==> src/rtl/tlc_monitor.sv <==
// Passive checker for traffic-light lamp outputs: decodes phase, tracks lock to the legal
// cycle, flags sequence/dwell errors. Define TLC_MON_STICKY_EN to add the err_sticky port.
module tlc_monitor #(
  parameter int MIN_DWELL = 1,
  parameter int MAX_DWELL = 8,
  parameter int ERR_W     = 8,
  parameter int CYC_W     = 16
) (
  input  logic             clk,
  input  logic             reset,
  input  logic             red,
  input  logic             yellow,
  input  logic             green,
  output logic [2:0]       phase,
  output logic             locked,
  output logic             err_seq,
  output logic             err_dwell,
  output logic [ERR_W-1:0] err_cnt,
  output logic [CYC_W-1:0] cycle_cnt
`ifdef TLC_MON_STICKY_EN
  ,
  output logic             err_sticky
`endif
);

  typedef enum logic [2:0] {
    PH_IDLE = 3'b000,
    PH_R    = 3'b001,
    PH_RY   = 3'b010,
    PH_G    = 3'b011,
    PH_GY   = 3'b100,
    PH_BAD  = 3'b111
  } phase_e;

  typedef enum logic {UNLOCKED, LOCKED} lock_e;

  localparam int DW_W = $clog2(MAX_DWELL + 2);
  localparam logic [DW_W-1:0] DW_MIN = DW_W'(MIN_DWELL);
  localparam logic [DW_W-1:0] DW_MAX = DW_W'(MAX_DWELL);
  localparam logic [DW_W-1:0] DW_SAT = DW_W'(MAX_DWELL + 1);

  phase_e            phase_q, dec;
  lock_e             state_q, state_d;
  logic [DW_W-1:0]   dwell_q, dwell_d;
  logic              seq_q, seq_d, dw_q, dw_d;
  logic [ERR_W-1:0]  err_cnt_q, err_cnt_d;
  logic [CYC_W-1:0]  cyc_q, cyc_d;
  logic              changed, legal, active;

  always_comb begin
    case ({red, yellow, green})
      3'b000:  dec = PH_IDLE;
      3'b100:  dec = PH_R;
      3'b110:  dec = PH_RY;
      3'b001:  dec = PH_G;
      3'b011:  dec = PH_GY;
      default: dec = PH_BAD;
    endcase
  end

  assign changed = (dec != phase_q);
  assign legal   = changed && ((phase_q == PH_IDLE && dec == PH_R)  ||
                               (phase_q == PH_R    && dec == PH_RY) ||
                               (phase_q == PH_RY   && dec == PH_G)  ||
                               (phase_q == PH_G    && dec == PH_GY) ||
                               (phase_q == PH_GY   && dec == PH_R));
  // Dwell rules only apply to a real lamp phase while the sequence is trusted.
  assign active  = (state_q == LOCKED) && (phase_q != PH_IDLE) && (phase_q != PH_BAD);

  always_comb begin
    // NOTE: every output of this block gets a default first so no path can infer a latch.
    state_d   = state_q;
    dwell_d   = dwell_q;
    seq_d     = 1'b0;
    dw_d      = 1'b0;
    err_cnt_d = err_cnt_q;
    cyc_d     = cyc_q;

    if (changed)
      dwell_d = DW_W'(1);
    else if (dwell_q != DW_SAT)
      dwell_d = dwell_q + DW_W'(1);

    if (dec == PH_BAD) begin
      if (changed) begin
        seq_d   = 1'b1;
        state_d = UNLOCKED;
      end
    end else if (changed) begin
      if (dec == PH_IDLE) begin
        state_d = UNLOCKED;
      end else if (legal) begin
        if (dec == PH_R) begin
          state_d = LOCKED;
          if (state_q == LOCKED && phase_q == PH_GY)
            cyc_d = cyc_q + CYC_W'(1);
        end
      end else if (state_q == LOCKED) begin
        seq_d   = 1'b1;
        state_d = UNLOCKED;
      end
    end

    if (active) begin
      if (changed && dwell_q < DW_MIN)
        dw_d = 1'b1;
      if (!changed && dwell_q == DW_MAX)
        dw_d = 1'b1;
    end

    if ((seq_d || dw_d) && err_cnt_q != '1)
      err_cnt_d = err_cnt_q + ERR_W'(1);
  end

  // NOTE: state registers use non-blocking assignments and an async reset in the sensitivity list.
  always_ff @(posedge clk or posedge reset) begin
    if (reset) begin
      phase_q   <= PH_IDLE;
      state_q   <= UNLOCKED;
      dwell_q   <= '0;
      seq_q     <= 1'b0;
      dw_q      <= 1'b0;
      err_cnt_q <= '0;
      cyc_q     <= '0;
    end else begin
      phase_q   <= dec;
      state_q   <= state_d;
      dwell_q   <= dwell_d;
      seq_q     <= seq_d;
      dw_q      <= dw_d;
      err_cnt_q <= err_cnt_d;
      cyc_q     <= cyc_d;
    end
  end

`ifdef TLC_MON_STICKY_EN
  logic sticky_q;
  always_ff @(posedge clk or posedge reset) begin
    if (reset)
      sticky_q <= 1'b0;
    else if (seq_d || dw_d)
      sticky_q <= 1'b1;
  end
  assign err_sticky = sticky_q;
`endif

  assign phase     = phase_q;
  assign locked    = (state_q == LOCKED);
  assign err_seq   = seq_q;
  assign err_dwell = dw_q;
  assign err_cnt   = err_cnt_q;
  assign cycle_cnt = cyc_q;

endmodule

==> config.mk <==
export PLATFORM = ihp-sg13g2
export DESIGN_NAME = tlc_monitor
export DESIGN_NICKNAME = d
export VERILOG_FILES = /design/src/rtl/tlc_monitor.sv
export SDC_FILE = /design/constraint.sdc
export NUM_CORES = 1
export LEC_CHECK = 0
export BUFFER_PORTS_ARGS = -buffer_cell sg13g2_buf_2
export CORE_MARGIN = 20
export CORE_UTILIZATION = 49
export CTS_CLUSTER_DIAMETER = 200
export CTS_CLUSTER_SIZE = 6
export DETAILED_ROUTE_END_ITERATION = 7
export PLACE_DENSITY = 0.76
export SYNTH_ARGS = -nofsm -noshare
export SYNTH_HDL_FRONTEND = slang
export SYNTH_SLANG_ARGS = --single-unit
export TNS_END_PERCENT = 20
==> constraint.sdc <==
create_clock -name clk -period 4.7 [get_ports clk]
set_clock_uncertainty 0.1 [all_clocks]
set_input_delay 0.705 -clock clk [delete_from_list [all_inputs] [get_ports clk]]
set_output_delay 0.705 -clock clk [all_outputs]
set_load 0.1 [all_outputs]
== Yosys cells after proc, flatten, opt, wreduce, memory -nomap -nowiden ==
Cells that the tools add are included.

* Flip-flop bits (word level): 34
* Bits of input ports: 5
* Output and inout bits: 30
* Logic and storage cells: 75

* Add/subtract/negate cells: 3
* Order comparisons: 1
* Equal/unequal tests: 19
* Mux-type cells: 18
* Bitwise logic cells: 2
* Reduce and logical (&&, ||, !) cells: 25

{| class="wikitable"
|+ Operators with widths
! kind !! number
|-
| $add 16x1->16 const B || 1
|-
| $eq 3x2->1 const B || 5
|-
| $eq 3x3->1 const B || 5
|-
| $mux 1 || 15
|-
| $pmux 3 s5 || 1
|-
| $logic_and 1x1->1 || 12
|-
| $eq 3x1->1 const B || 3
|-
| $logic_not 3->1 || 3
|-
| $add 8x1->8 const B || 1
|-
| $mux 4 || 2
|-
| $ne 8x8->1 const B || 1
|-
| $reduce_and 6->1 || 1
|-
| $logic_or 1x1->1 || 5
|-
| $add 4x1->4 const B || 1
|-
| $eq 4x4->1 const B || 1
|-
| $lt 4x1->1 const B || 1
|-
| $ne 4x1->1 const B || 1
|-
| $ne 4x4->1 const B || 1
|-
| $ne 3x3->1 || 1
|-
| $ne 3x3->1 const B || 1
|-
| $reduce_bool 3->1 || 1
|-
| $not 1->1 || 2
|-
| $reduce_and 2->1 || 1
|-
| $reduce_bool 2->1 || 1
|-
| $logic_not 1->1 || 1
|}

== Logic depth before layout (Yosys ltp) ==
Gate-level depths: netlist (run 1).

* Depth in word-level cells: 15
* Depth in mapped cells: 8
* Gate-level depth less buffers: 7

== Worst setup path before layout (run 1) ==
OpenSTA, ideal clock, no wires.

* Path kind: input port to flip-flop
* Start point: in yellow
* End point: reg err_cnt_q[5], in the netlist err_cnt[5]
* Arrival time: 1,754 ps
* Data required time: 4,460 ps
* Path slack: 2,706 ps
* Stages on the path: 8
* Cells stage by stage: buf_8 -> nor2_1 -> a22oi_1 -> o21ai_1 -> mux2_1 -> nor4_2 -> nor2_1 -> xor2_1

* Longest elaborated chain between the ends: 15
* Elaborated cells on any way between the ends: 36

{| class="wikitable"
|+ RTL lines
! item !! line !! source
|-
| start, declared || 12 || <nowiki>input logic yellow,</nowiki>
|-
| $eq 3x2->1 (tied with other cells) || 51 || <nowiki>case ({red, yellow, green})</nowiki>
|-
| $pmux 3 s5 * || 51 ||
|-
| $eq 3x1->1 / $eq 3x2->1 (equally long branches) || 62, 66, 63 ||
|-
| $logic_and 1x1->1, on equally long branches || 62, 63 ||
|-
| $logic_or 1x1->1 || 62 || <nowiki>assign legal = changed && ((phase_q == PH_IDLE && dec == PH_R) ||</nowiki>
|-
| $logic_or 1x1->1 || 63 || <nowiki>(phase_q == PH_R && dec == PH_RY) ||</nowiki>
|-
| $logic_or 1x1->1 || 64 || <nowiki>(phase_q == PH_RY && dec == PH_G) ||</nowiki>
|-
| $logic_or 1x1->1 || 65 || <nowiki>(phase_q == PH_G && dec == PH_GY) ||</nowiki>
|-
| $logic_and 1x1->1 || 62 ||
|-
| $mux 1 || 92 || <nowiki>end else if (legal) begin</nowiki>
|-
| $mux 1 || 90 || <nowiki>if (dec == PH_IDLE) begin</nowiki>
|-
| $mux 1 || 89 || <nowiki>end else if (changed) begin</nowiki>
|-
| $mux 1 || 84 || <nowiki>if (dec == PH_BAD) begin</nowiki>
|-
| $logic_or 1x1->1 * || 111 || <nowiki>if ((seq_d || dw_d) && err_cnt_q != '1)</nowiki>
|-
| $logic_and 1x1->1 * || 111 ||
|-
| end signal, assigned || 131 || <nowiki>err_cnt_q <= err_cnt_d;</nowiki>
|-
| end, declared || 46 || <nowiki>logic [ERR_W-1:0] err_cnt_q, err_cnt_d;</nowiki>
|}

Every way passes the cells marked *; elsewhere a longest branch is shown, timed or not.
A chain may end at the register's enable or synchronous reset.

== Worst setup path after layout (run 1) ==
* Start point: in green
* End point: reg err_cnt_q[0], in the netlist err_cnt[0]

* Longest elaborated chain between the ends: 15
* Elaborated cells on any way between the ends: 36

{| class="wikitable"
|+ RTL lines
! item !! line !! source
|-
| start, declared || 13 || <nowiki>input logic green,</nowiki>
|-
| $eq 3x2->1 (tied with other cells) || 51 ||
|-
| $pmux 3 s5 * || 51 ||
|-
| $eq 3x1->1 / $eq 3x2->1 (equally long branches) || 62, 66, 63 ||
|-
| $logic_and 1x1->1, on equally long branches || 62, 63 ||
|-
| $logic_or 1x1->1 || 62 ||
|-
| $logic_or 1x1->1 || 63 ||
|-
| $logic_or 1x1->1 || 64 ||
|-
| $logic_or 1x1->1 || 65 ||
|-
| $logic_and 1x1->1 || 62 ||
|-
| $mux 1 || 92 ||
|-
| $mux 1 || 90 ||
|-
| $mux 1 || 89 ||
|-
| $mux 1 || 84 ||
|-
| $logic_or 1x1->1 * || 111 ||
|-
| $logic_and 1x1->1 * || 111 ||
|}

Marked as above.

==> metrics.cfg, run 1 <==
[status]
result_of_the_run = completed

[worst_hold_path]
worst_hold_path.num_cells = 1
worstHoldEndpoint = cycle_cnt[15]
worst_hold_startpoint = cycle_cnt[15]
min-delay-path-class = flip-flop to flip-flop

[sta]
final_period_minus_worst_setup_slack_ps = 2130
setup-tns-final_ps = 0
slew-limit-headroom = 0.911
setup_viol = 0
final.period_utilization = 0.454
number_of_max_fanout_violations_in_the_final_report = 0
max_freq_mhz = 469
final-max-slew-violation-count = 0
final.hold.worst_slack_ps = 182
rsz0062_at_grt = false
timing_hold_violations_final = 0
worstMarginPinSlew_ps = 224

[power]
power_per_cell_area_mw_per_mm2 = 213
design_power_total_uw = 799
total_leakage_power_nw = 171
peakVddDrop_mv = 1.92

[job]
cap_viol_max_count = 0

[die]
rows = 20
fp.coreArea_mm2 = 0.00617
io_pins = 35
floorplan.initialDensity = 0.532
die-height_um = 122
nWellTaps = 0
die_area_mm2 = 0.0149
floorplan.die.width_um = 122

[worst_setup_path]
path_common_cell = buf_1
path_max_fanout = 8
timing.critical_path.slowest_stage_cell = nand3b_1
crit_type = input pin to flip-flop
timing.critical_path.max_delay_family = simple AND/OR/NAND/NOR gates
cp-end-kind = flip-flop
crit_start = green
r2r-end = cycle_cnt[15]
rr_worst_depth = 8
timing.critical_path.cells = buf_2 > buf_1 > buf_1 > nor2b_2 > nand3b_1 > nand2_1 > mux2_1 > nor4_2 > buf_1 > nand2b_1 > xnor2_1
rrSetupSlack_ps = 2960
crit_required_ps = 4690
critical_path.n_buffers_inverters = 4
slowest_delay_ps = 180
timing.rr.start = phase[0]
startpoint_type = input pin
data_arrival_at_the_endpoint_of_the_critical_path_ps = 2120

[synthesis]
number_of_synthesized_register_bits = 34
compound_gate_fraction_of_synth_area = 0.0801
synth.distinct_cells = 31
synth.top_cells.by_area = dfrbpq_1 51%, xnor2_1 5.3%, xor2_1 4.9%
largest_family_of_logic_cells_by_synthesized_area = simple AND/OR/NAND/NOR gates
synth_seq_area_share = 0.507
postSynthCellCount = 185
postSynth.topFlopCell = dfrbpq_1
post_synth.cell_area_avg_um2 = 17.8
share_of_synthesized_area_spent_on_multiplexers = 0.0221
synth_simple_gate_area_frac = 0.237
postSynthNetCount = 190
synth_top_cell_area_share = 0.507
post-synth-top-area-cell = dfrbpq_1
synth_area_mm2 = 0.00328
synth_warnings = 1
post_synth_xor_area_fraction = 0.102

[final_layout]
antenna_cells = 0
fin_nets = 244
synthToLayoutAreaGrowth_pct = 14.3
drive_gt1_frac = 0.202

[cts]
path_clk_slew_ps = 40
cell_at_the_root_of_the_clock_tree = buf_4
tritoncts_num_sinks = 34
ctsHoldBuffers = 0
clock_tree_from_tritoncts = done
cts_post_setup_buffers_inserted = 0
cts_max_path_bufs = 2
cts-resized-gates = 0
clock_tree.htree_level_count = 3
total_clock_buffers_created_by_cts = 9
worstSkewPairLatency_ps = 220

[drt]
wirelength_um = 5390
dr_total_vias = 1418
detail-route-antenna-nets = 0
dr.pass1.iters = 4
detail_route.iter0.violations = 66
average_detailed_routed_wire_length_per_instance_um = 22.2
drc = 0
drt-vias-per-instance = 5.84

[grt]
track_usage = 0.0527
vias_in_the_first_global_route = 1426
grt_max_degree = 9
global_route_wire_length_before_repair_um = 8550
number_of_antenna_violations_at_the_first_check_in_global_routing = 0
grt-ovfl-total = 0

[place]
detailed_place_hpwl_um = 4110
gpl.final_weighted_congestion = 0.497
buffer_ports.inserted = 34

==> layout make-up <==
type                            instances  area, um^2
Clock buffer                            9         131
Multi-Input combinational cell        134        1450
Timing Repair Buffer                   49         417
Fill cell                             323        2410
Inverter                               11        59.9
Sequential cell                        34        1670
Clock inverter                          6        32.7
==> metal layers <==
| layer | global-route usage | routed length [um] |
|---|---|---|
| Metal3 | 0.0859 | 2560 |
| Metal2 | 0.130 | 2720 |
| Metal4 | 0 | 103 |
| Metal5 | 0 | 0 |
==> cells in the final DEF, fill, tap and decap left out, drive strengths merged <==
master and instances:
buf 58, dfrbpq 34, inv 17, o21ai 14, xnor2 12, nand2 12, xor2 11, nor2 11
a21oi 11, nand3 10, nor3 9, nand2b 6, nand4 5, and2 4, mux2 4, nand3b 4
or2 4, and4 4, and3 3, nor4 3, nor2b 3, a22oi 2, a221oi 1, or3 1
==> worst max path at each step <==
stage,end,slack [ps],cells after the start
6_report,err_cnt[0],2570,11
5_1_grt,err_cnt[0],2400,11
4_1_cts,err_cnt[0],2580,11
3_5_place_dp,err_cnt[0],2380,11
3_3_place_gp,err_cnt[0],2420,11
2_1_floorplan,err_cnt[5],2710,8
==> stage by stage <==
step | setup WS (ps) | cell area, um^2 | utilization | std cells
after floorplan | 2710 | 3280 | - | 185
after global placement | 2420 | 3590 | 0.582 | 228
after detailed placement | 2380 | 3590 | 0.582 | 228
after CTS | 2580 | 3750 | 0.609 | 243
after global routing | 2400 | 3750 | 0.609 | 243
final | 2570 | 3750 | 0.609 | 243
==> flip-flops by register name (all words and copies together) (netlist names) <==
signal	cells
cycle_cnt	16
dwell_q	4
err_cnt	8
err_dwell	1
err_seq	1
locked	1
phase	3
==> cells by family after synthesis <==
kind of cell           after synthesis
AND/OR/NAND/NOR                     79
flip-flops                          34
AO/OA/AOI/OAI                       28
XOR/XNOR                            23
buffers and inverters               17
multiplexers                         4
==> cells in the mapped netlist, types with 2 or more instances <==
| cell | instances |
|---|---|
| a21oi_1 | 11 |
| nand2b_1 | 6 |
| nand3b_1 | 4 |
| nand4_1 | 5 |
| and2_1 | 4 |
| nor2b_1 | 2 |
| buf_8 | 4 |
| and4_1 | 3 |
| dfrbpq_1 | 34 |
| nor2_1 | 11 |
| o21ai_1 | 14 |
| xnor2_1 | 12 |
| mux2_1 | 4 |
| inv_1 | 11 |
| and3_1 | 3 |
| xor2_1 | 11 |
| nand2_1 | 11 |
| nand3_1 | 10 |
| nor3_1 | 8 |
| nor4_2 | 2 |
| or2_1 | 4 |
| a22oi_1 | 2 |
==> power by group <==
part | switching (mW) | internal [mW] | total (mW)
combinational | 0.152 | 0.0460 | 0.198
clock | 0.0681 | 0.0739 | 0.142
sequential | 0.0241 | 0.434 | 0.458
(Power assumes the default switching activity.)
==> inputs of run 2 (changes only) <==
--- a/config.mk
+++ b/config.mk
@@ -11,7 +11,7 @@
 export CTS_CLUSTER_DIAMETER = 200
 export CTS_CLUSTER_SIZE = 6
 export DETAILED_ROUTE_END_ITERATION = 7
-export PLACE_DENSITY = 0.76
+export PLACE_DENSITY = 0.78
 export SYNTH_ARGS = -nofsm -noshare
 export SYNTH_HDL_FRONTEND = slang
 export SYNTH_SLANG_ARGS = --single-unit
==> constraint.sdc (replaced) <==
create_clock -name clk -period 1.8 [get_ports clk]
set_clock_uncertainty 0.1 [all_clocks]
set_input_delay 0.27 -clock clk [delete_from_list [all_inputs] [get_ports clk]]
set_output_delay 0.27 -clock clk [all_outputs]
set_load 0.1 [all_outputs]
==> run 2 against run 1 <==
Combinational power grew to 2.6 times the previous value. Non-clock buffer count rose by 6. Cell area is 1.6% higher. Setup slack worse by 2400 ps. Flip-flop and latch count did not move. First-iteration DRC count shrank 42%.
==> metrics.cfg, run 2 (same netlist as run 1, synthesis figures left out) <==
[sta]
timing_hold_violations_final = 0  ; unchanged
number_of_max_fanout_violations_in_the_final_report = 0  ; unchanged
setup-tns-final_ps = 0  ; unchanged
slew-limit-headroom = 0.889  ; was 0.911
final-max-slew-violation-count = 0  ; unchanged
max_freq_mhz = 615
rsz0062_at_grt = false  ; unchanged
worstMarginPinSlew_ps = 278  ; was 224 ps
final_period_minus_worst_setup_slack_ps = 1630
final.period_utilization = 0.903
setup_viol = 0  ; unchanged

[power]
total_leakage_power_nw = 165  ; was 171 nW
power_per_cell_area_mw_per_mm2 = 549  ; was 213 mW/mm^2
peakVddDrop_mv = 4.72  ; was 1.92 mV

[drt]
detailroute.wirelength.metal4_um = 79  ; was 103 um
detail-route-antenna-nets = 0  ; unchanged
wirelength_um = 5380  ; was 5390 um
dr_total_vias = 1451  ; was 1418
average_detailed_routed_wire_length_per_instance_um = 21.5  ; was 22.2 um
dr.pass1.iters = 4  ; unchanged
drt-vias-per-instance = 5.80  ; was 5.84
drc = 0  ; unchanged
route.layer.metal2.wl_um = 2810  ; was 2720 um
detail_route.iter0.violations = 38  ; was 66
wl_metal3_um = 2490  ; was 2560 um

[final_layout]
fin_nets = 250  ; was 244
multi_input_area_mm2 = 0.00145  ; unchanged
mostFrequentLayoutCells = 38 x buf_2, 32 x dfrbpq_1, 18 x buf_1  ; was 34 x dfrbpq_1, 34 x buf_2, 17 x inv_1
drive_gt1_frac = 0.220  ; was 0.202
regArea_mm2 = 0.00167  ; about the same
layout.filler_cells = 331  ; was 323
most_frequent_standard_cell_in_the_layout_excluding_fill_and_tap_cells = buf_2
final_cell_count_no_fill = 250  ; was 243
antenna_cells = 0  ; unchanged
synthToLayoutAreaGrowth_pct = 16.2  ; was 14.3%
largest_register_ff_count = 16  ; unchanged
stdcell_area_mm2 = 0.00382  ; was 0.00375 mm^2

[cts]
path_clk_slew_ps = 40  ; about the same
ctsHoldBuffers = 0  ; unchanged
cell_at_the_root_of_the_clock_tree = buf_4  ; unchanged
cts-resized-gates = 0  ; unchanged
tritoncts_num_sinks = 34  ; unchanged
clock_tree.htree_level_count = 3  ; unchanged
cts_max_path_bufs = 2  ; unchanged
total_clock_buffers_created_by_cts = 9  ; unchanged
worstSkewPairLatency_ps = 220  ; about the same
clock_tree_from_tritoncts = done  ; unchanged
cts_post_setup_buffers_inserted = 0  ; unchanged

[worst_setup_path]
cp-end-kind = flip-flop  ; unchanged
startpoint_type = flip-flop  ; was input pin
path_common_cell = buf_1  ; unchanged
crit_type = flip-flop to flip-flop  ; was input pin to flip-flop
slowest_delay_ps = 260  ; was 180 ps
timing.critical_path.slowest_stage_cell = nor4_2  ; was nand3b_1
timing.critical_path.cells = buf_1 > nor2b_1 > nand3b_1 > nand2_1 > mux2_1 > nor4_2 > buf_1 > nor3_1 > a21oi_1  ; was buf_2 > buf_1 > buf_1 > nor2b_2 > nand3b_1 > nand2_1 > mux2_1 > nor4_2 > buf_1 > nand2b_1 > xnor2_1
path_max_fanout = 8  ; unchanged
rrSetupSlack_ps = 170  ; was 2960 ps
crit_required_ps = 1800  ; was 4690 ps
data_arrival_at_the_endpoint_of_the_critical_path_ps = 1620  ; was 2120 ps

[grt]
number_of_antenna_violations_at_the_first_check_in_global_routing = 0  ; unchanged
track_usage = 0.0530  ; was 0.0527
global_route_wire_length_before_repair_um = 8600  ; was 8550 um
grt_max_degree = 9  ; unchanged
vias_in_the_first_global_route = 1478  ; was 1426
grt-ovfl-total = 0  ; unchanged

[place]
detailed_place_hpwl_um = 4100  ; was 4110 um
dpl_cell_area_mm2 = 0.00365  ; was 0.00359 mm^2
place.detailed.instances = 234  ; was 228
gpl.final_weighted_congestion = 0.499  ; was 0.497
buffer_ports.inserted = 34  ; unchanged

[job]
cap_viol_max_count = 0  ; unchanged

[die]
io_pins = 35  ; unchanged
rows = 20  ; unchanged
nWellTaps = 0  ; unchanged
floorplan.initialDensity = 0.532  ; unchanged
die_area_mm2 = 0.0149  ; unchanged
die-height_um = 122  ; unchanged
fp.coreArea_mm2 = 0.00617  ; unchanged
floorplan.die.width_um = 122  ; unchanged

[status]
result_of_the_run = completed  ; unchanged

[worst_hold_path]
min-delay-path-class = flip-flop to flip-flop  ; unchanged

[run 2: changes by cell type in the layout (fill, tap and decap cells not counted), sizes merged]
cell,previous run,this run
buf,58,65
[run 2: where the power goes]
part           internal (mW)  switching [mW]  total (mW)
sequential              1.13          0.0610        1.20
clock                  0.199           0.185       0.384
combinational          0.123           0.393       0.517
[run 2: worst paths after layout]
| kind | from | end | depth (start not counted) |
|---|---|---|---|
| max | phase[1] | err_cnt[6] | 9 |
| min | cycle_cnt[15] | cycle_cnt[15] | 1 |
| max reg2reg | phase[1] | err_cnt[6] | 9 |
| min reg2reg | cycle_cnt[15] | cycle_cnt[15] | 1 |
| max in group asynchronous | reset | phase[2] | 4 |
| min in group asynchronous | reset | err_cnt[1] | 2 |
[run 2: layer usage]
layer   vias up  track usage  part of all wire
Metal3       22       0.0887              0.46
Metal2      638        0.128              0.52
Metal1      791            -                 -
Metal4        0            0             0.015
Metal5        -            0                 0
[run 2: cell type report]
class | count | share of cell area
sequential | 34 | 0.437
multi-input combinational | 134 | 0.379
timing repair buffer | 55 | 0.123
clock buffer | 10 | 0.0361
inverter | 11 | 0.0157
clock inverter | 6 | 0.00856
[run 2: critical path: cells and delay by family, from the launching register on]
family | cells | cell delay (ps)
buffers and inverters | 2 | 300
muxes | 1 | 180
AOI/OAI and AO/OA | 1 | 60
and+or+nand+nor | 5 | 680
DFF | 1 | 200
[run 2: per-stage QoR]
step / total power, mW / util / worst slack, ps / hold WS [ps]
4_1_cts: 2.11 / 0.619 / 163 / 198
6_report: 2.10 / 0.619 / 174 / 191
3_3_place_gp: 1.72 / 0.591 / 113 / 169
5_1_grt: 2.18 / 0.619 / 14.6 / 199
3_5_place_dp: 1.73 / 0.591 / 84.2 / 183
2_1_floorplan: 1.62 / - / -8.83 / 221
==> inputs of run 3 (changes only) <==
--- a/config.mk
+++ b/config.mk
@@ -11,7 +11,7 @@
 export CTS_CLUSTER_DIAMETER = 200
 export CTS_CLUSTER_SIZE = 6
 export DETAILED_ROUTE_END_ITERATION = 7
-export PLACE_DENSITY = 0.78
+export PLACE_DENSITY = 0.76
 export SYNTH_ARGS = -nofsm -noshare
 export SYNTH_HDL_FRONTEND = slang
 export SYNTH_SLANG_ARGS = --single-unit
==> constraint.sdc (replaced) <==
create_clock -name clk -period 1.69 [get_ports clk]
set_clock_uncertainty 0.1 [all_clocks]
set_input_delay 0.2535 -clock clk [delete_from_list [all_inputs] [get_ports clk]]
set_output_delay 0.2535 -clock clk [all_outputs]
set_load 0.1 [all_outputs]
==> run 3 against run 2 <==
Via count down 2.3%. First-iteration DRC count grew 16%. Setup slack lost 35 ps. Critical path depth up 1. Clock-buffer cell count did not move. Critical endpoint unchanged. Core utilization increased by 0.18 points.
==> metrics.cfg, run 3 (same netlist as run 1, synthesis figures left out) <==
[place]
placement.setup.worst_slack_ps = 4.50  ; was 84.2 ps
dpl_cell_area_mm2 = 0.00365  ; about the same
gpl.final_weighted_congestion = 0.500  ; was 0.499
buffer_ports.inserted = 34  ; unchanged
place.detailed.instances = 232  ; was 234
detailed_place_hpwl_um = 4090  ; was 4100 um

[drt]
dr_total_vias = 1418  ; was 1451
drc = 0  ; unchanged
detail_route.iter0.violations = 44  ; was 38
detail-route-antenna-nets = 0  ; unchanged
average_detailed_routed_wire_length_per_instance_um = 21.5  ; about the same
dr.pass1.iters = 4  ; unchanged
drt-vias-per-instance = 5.69  ; was 5.80
wirelength_um = 5360  ; was 5380 um

[power]
power_per_cell_area_mw_per_mm2 = 582  ; was 549 mW/mm^2
p_clk_frac = 0.183  ; about the same
net-switching-power_uw = 674  ; was 639 uW
total_leakage_power_nw = 165  ; about the same
comb_power_share = 0.245  ; was 0.246
netSwitchingFraction = 0.302  ; was 0.305
design_power_total_mw = 2.23  ; was 2.10 mW
peakVddDrop_mv = 6.76  ; was 4.72 mV
p_int_mw = 1.55  ; was 1.46 mW
sequentialPowerShare = 0.572  ; was 0.570

[cts]
cts_max_path_bufs = 2  ; unchanged
total_clock_buffers_created_by_cts = 9  ; unchanged
clock_tree_from_tritoncts = done  ; unchanged
cell_at_the_root_of_the_clock_tree = buf_4  ; unchanged
tritoncts_num_sinks = 34  ; unchanged
clock_tree.htree_level_count = 3  ; unchanged
path_clk_slew_ps = 40  ; about the same
worstSkewPairLatency_ps = 230  ; was 220 ps

[sta]
final.period_utilization = 0.918  ; was 0.903
setup-tns-final_ps = 0  ; unchanged
slew-limit-headroom = 0.907  ; was 0.889
final-max-slew-violation-count = 0  ; unchanged
timing_hold_violations_final = 0  ; unchanged
setup_viol = 0  ; unchanged
final_period_minus_worst_setup_slack_ps = 1550  ; was 1630 ps
max_freq_mhz = 645  ; was 615 MHz
rsz0062_at_grt = false  ; unchanged
final_critical_path_setup_slack_ps = 139  ; was 174 ps
final.hold.worst_slack_ps = 121  ; was 191 ps
worstMarginPinSlew_ps = 232  ; was 278 ps
number_of_max_fanout_violations_in_the_final_report = 0  ; unchanged

[job]
cap_viol_max_count = 0  ; unchanged

[final_layout]
layout.filler_cells = 326  ; was 331
fin_util = 0.620  ; was 0.619
synthToLayoutAreaGrowth_pct = 16.5  ; was 16.2%
drive_gt1_frac = 0.229  ; was 0.220
antenna_cells = 0  ; unchanged
stdcell_area_mm2 = 0.00383  ; was 0.00382 mm^2
largest_register_ff_count = 16  ; unchanged
fin_nets = 249  ; was 250
final_cell_count_no_fill = 249  ; was 250
mostFrequentLayoutCells = 38 x buf_2, 31 x dfrbpq_1, 17 x inv_1  ; was 38 x buf_2, 32 x dfrbpq_1, 18 x buf_1
most_frequent_standard_cell_in_the_layout_excluding_fill_and_tap_cells = buf_2  ; unchanged

[die]
io_pins = 35  ; unchanged
rows = 20  ; unchanged
fp.coreArea_mm2 = 0.00617  ; unchanged
nWellTaps = 0  ; unchanged
die_area_mm2 = 0.0149  ; unchanged
die-height_um = 122  ; unchanged
floorplan.die.width_um = 122  ; unchanged
floorplan.initialDensity = 0.532  ; unchanged

[worst_setup_path]
cp-end-kind = flip-flop  ; unchanged
path_max_fanout = 8  ; unchanged
crit_required_ps = 1700  ; was 1800 ps
startpoint_type = flip-flop  ; unchanged
data_arrival_at_the_endpoint_of_the_critical_path_ps = 1560  ; was 1620 ps
crit_type = flip-flop to flip-flop  ; unchanged

[grt]
track_usage = 0.0539  ; was 0.0530
vias_in_the_first_global_route = 1435  ; was 1478
globalRoutemetal2Util = 0.131  ; was 0.128
grt.metal3_usage = 0.0894  ; was 0.0887
grt-ovfl-total = 0  ; unchanged
grt_util_metal4 = 0  ; unchanged
number_of_antenna_violations_at_the_first_check_in_global_routing = 0  ; unchanged
global_route.peak_usage_layer = Metal2  ; unchanged
global_route_wire_length_before_repair_um = 8550  ; was 8600 um
grt_max_degree = 9  ; unchanged

[status]
result_of_the_run = completed  ; unchanged

[worst_hold_path]
min-delay-path-class = input pin to flip-flop  ; was flip-flop to flip-flop

-- run 3: cell count changes in the layout (fill, tap and decap cells not counted), sizes merged --
cell and change:
buf -1
-- run 3: layer usage --
metal	share of wire	wire (um)
Metal5	0	0
Metal3	0.47	2530
Metal4	0.0089	48
Metal2	0.52	2790
-- run 3: timing repair --
| action | in CTS | in global routing |
|---|---|---|
| hold buffers | 0 | 0 |
| setup endpoints to repair | 0 | 7 |
| resized for setup | 0 | 0 |
| setup buffers | 0 | 1 |
-- run 3: final timing paths --
| kind | start | to | slack (ps) | cells past startpoint |
|---|---|---|---|---|
| worst max-delay path | phase[2] | err_cnt[6] | 140 | 10 |
| worst min-delay path | red | phase[0] | 120 | 2 |
| worst max register to register | phase[2] | err_cnt[6] | 140 | 10 |
| worst min register to register | cycle_cnt[15] | cycle_cnt[15] | 180 | 1 |
| max in group asynchronous | reset | err_cnt[1] | 820 | 4 |
| min in group asynchronous | reset | cycle_cnt[7] | 270 | 2 |
-- run 3: area by class of cell --
| cell class | instances | area (um^2) | share of cell area |
|---|---|---|---|
| Clock inverter | 6 | 32.7 | 0.00853 |
| Inverter | 11 | 59.9 | 0.0156 |
| Multi-Input combinational cell | 134 | 1450 | 0.378 |
| Clock buffer | 10 | 138 | 0.0360 |
| Sequential cell | 34 | 1670 | 0.437 |
| Timing Repair Buffer | 54 | 477 | 0.125 |
-- run 3: power groups by stage --
stage	clock network (mW)	logic (mW)	registers (mW)
3_3_place_gp	0	0.548	1.29
5_1_grt	0.455	0.578	1.29
4_1_cts	0.415	0.551	1.27
2_1_floorplan	0	0.145	1.58
3_5_place_dp	0	0.550	1.29
6_report	0.408	0.547	1.27
-- run 3: worst max-delay path: stages (launching register included) --
cell	delay [ps]
dfrbpq_2	230
buf_1	140
or3_1	110
nand4_1	190
nor3_1	130
mux2_1	150
nor4_2	40
buf_2	110
buf_1	80
nor3_1	100
a21oi_1	50
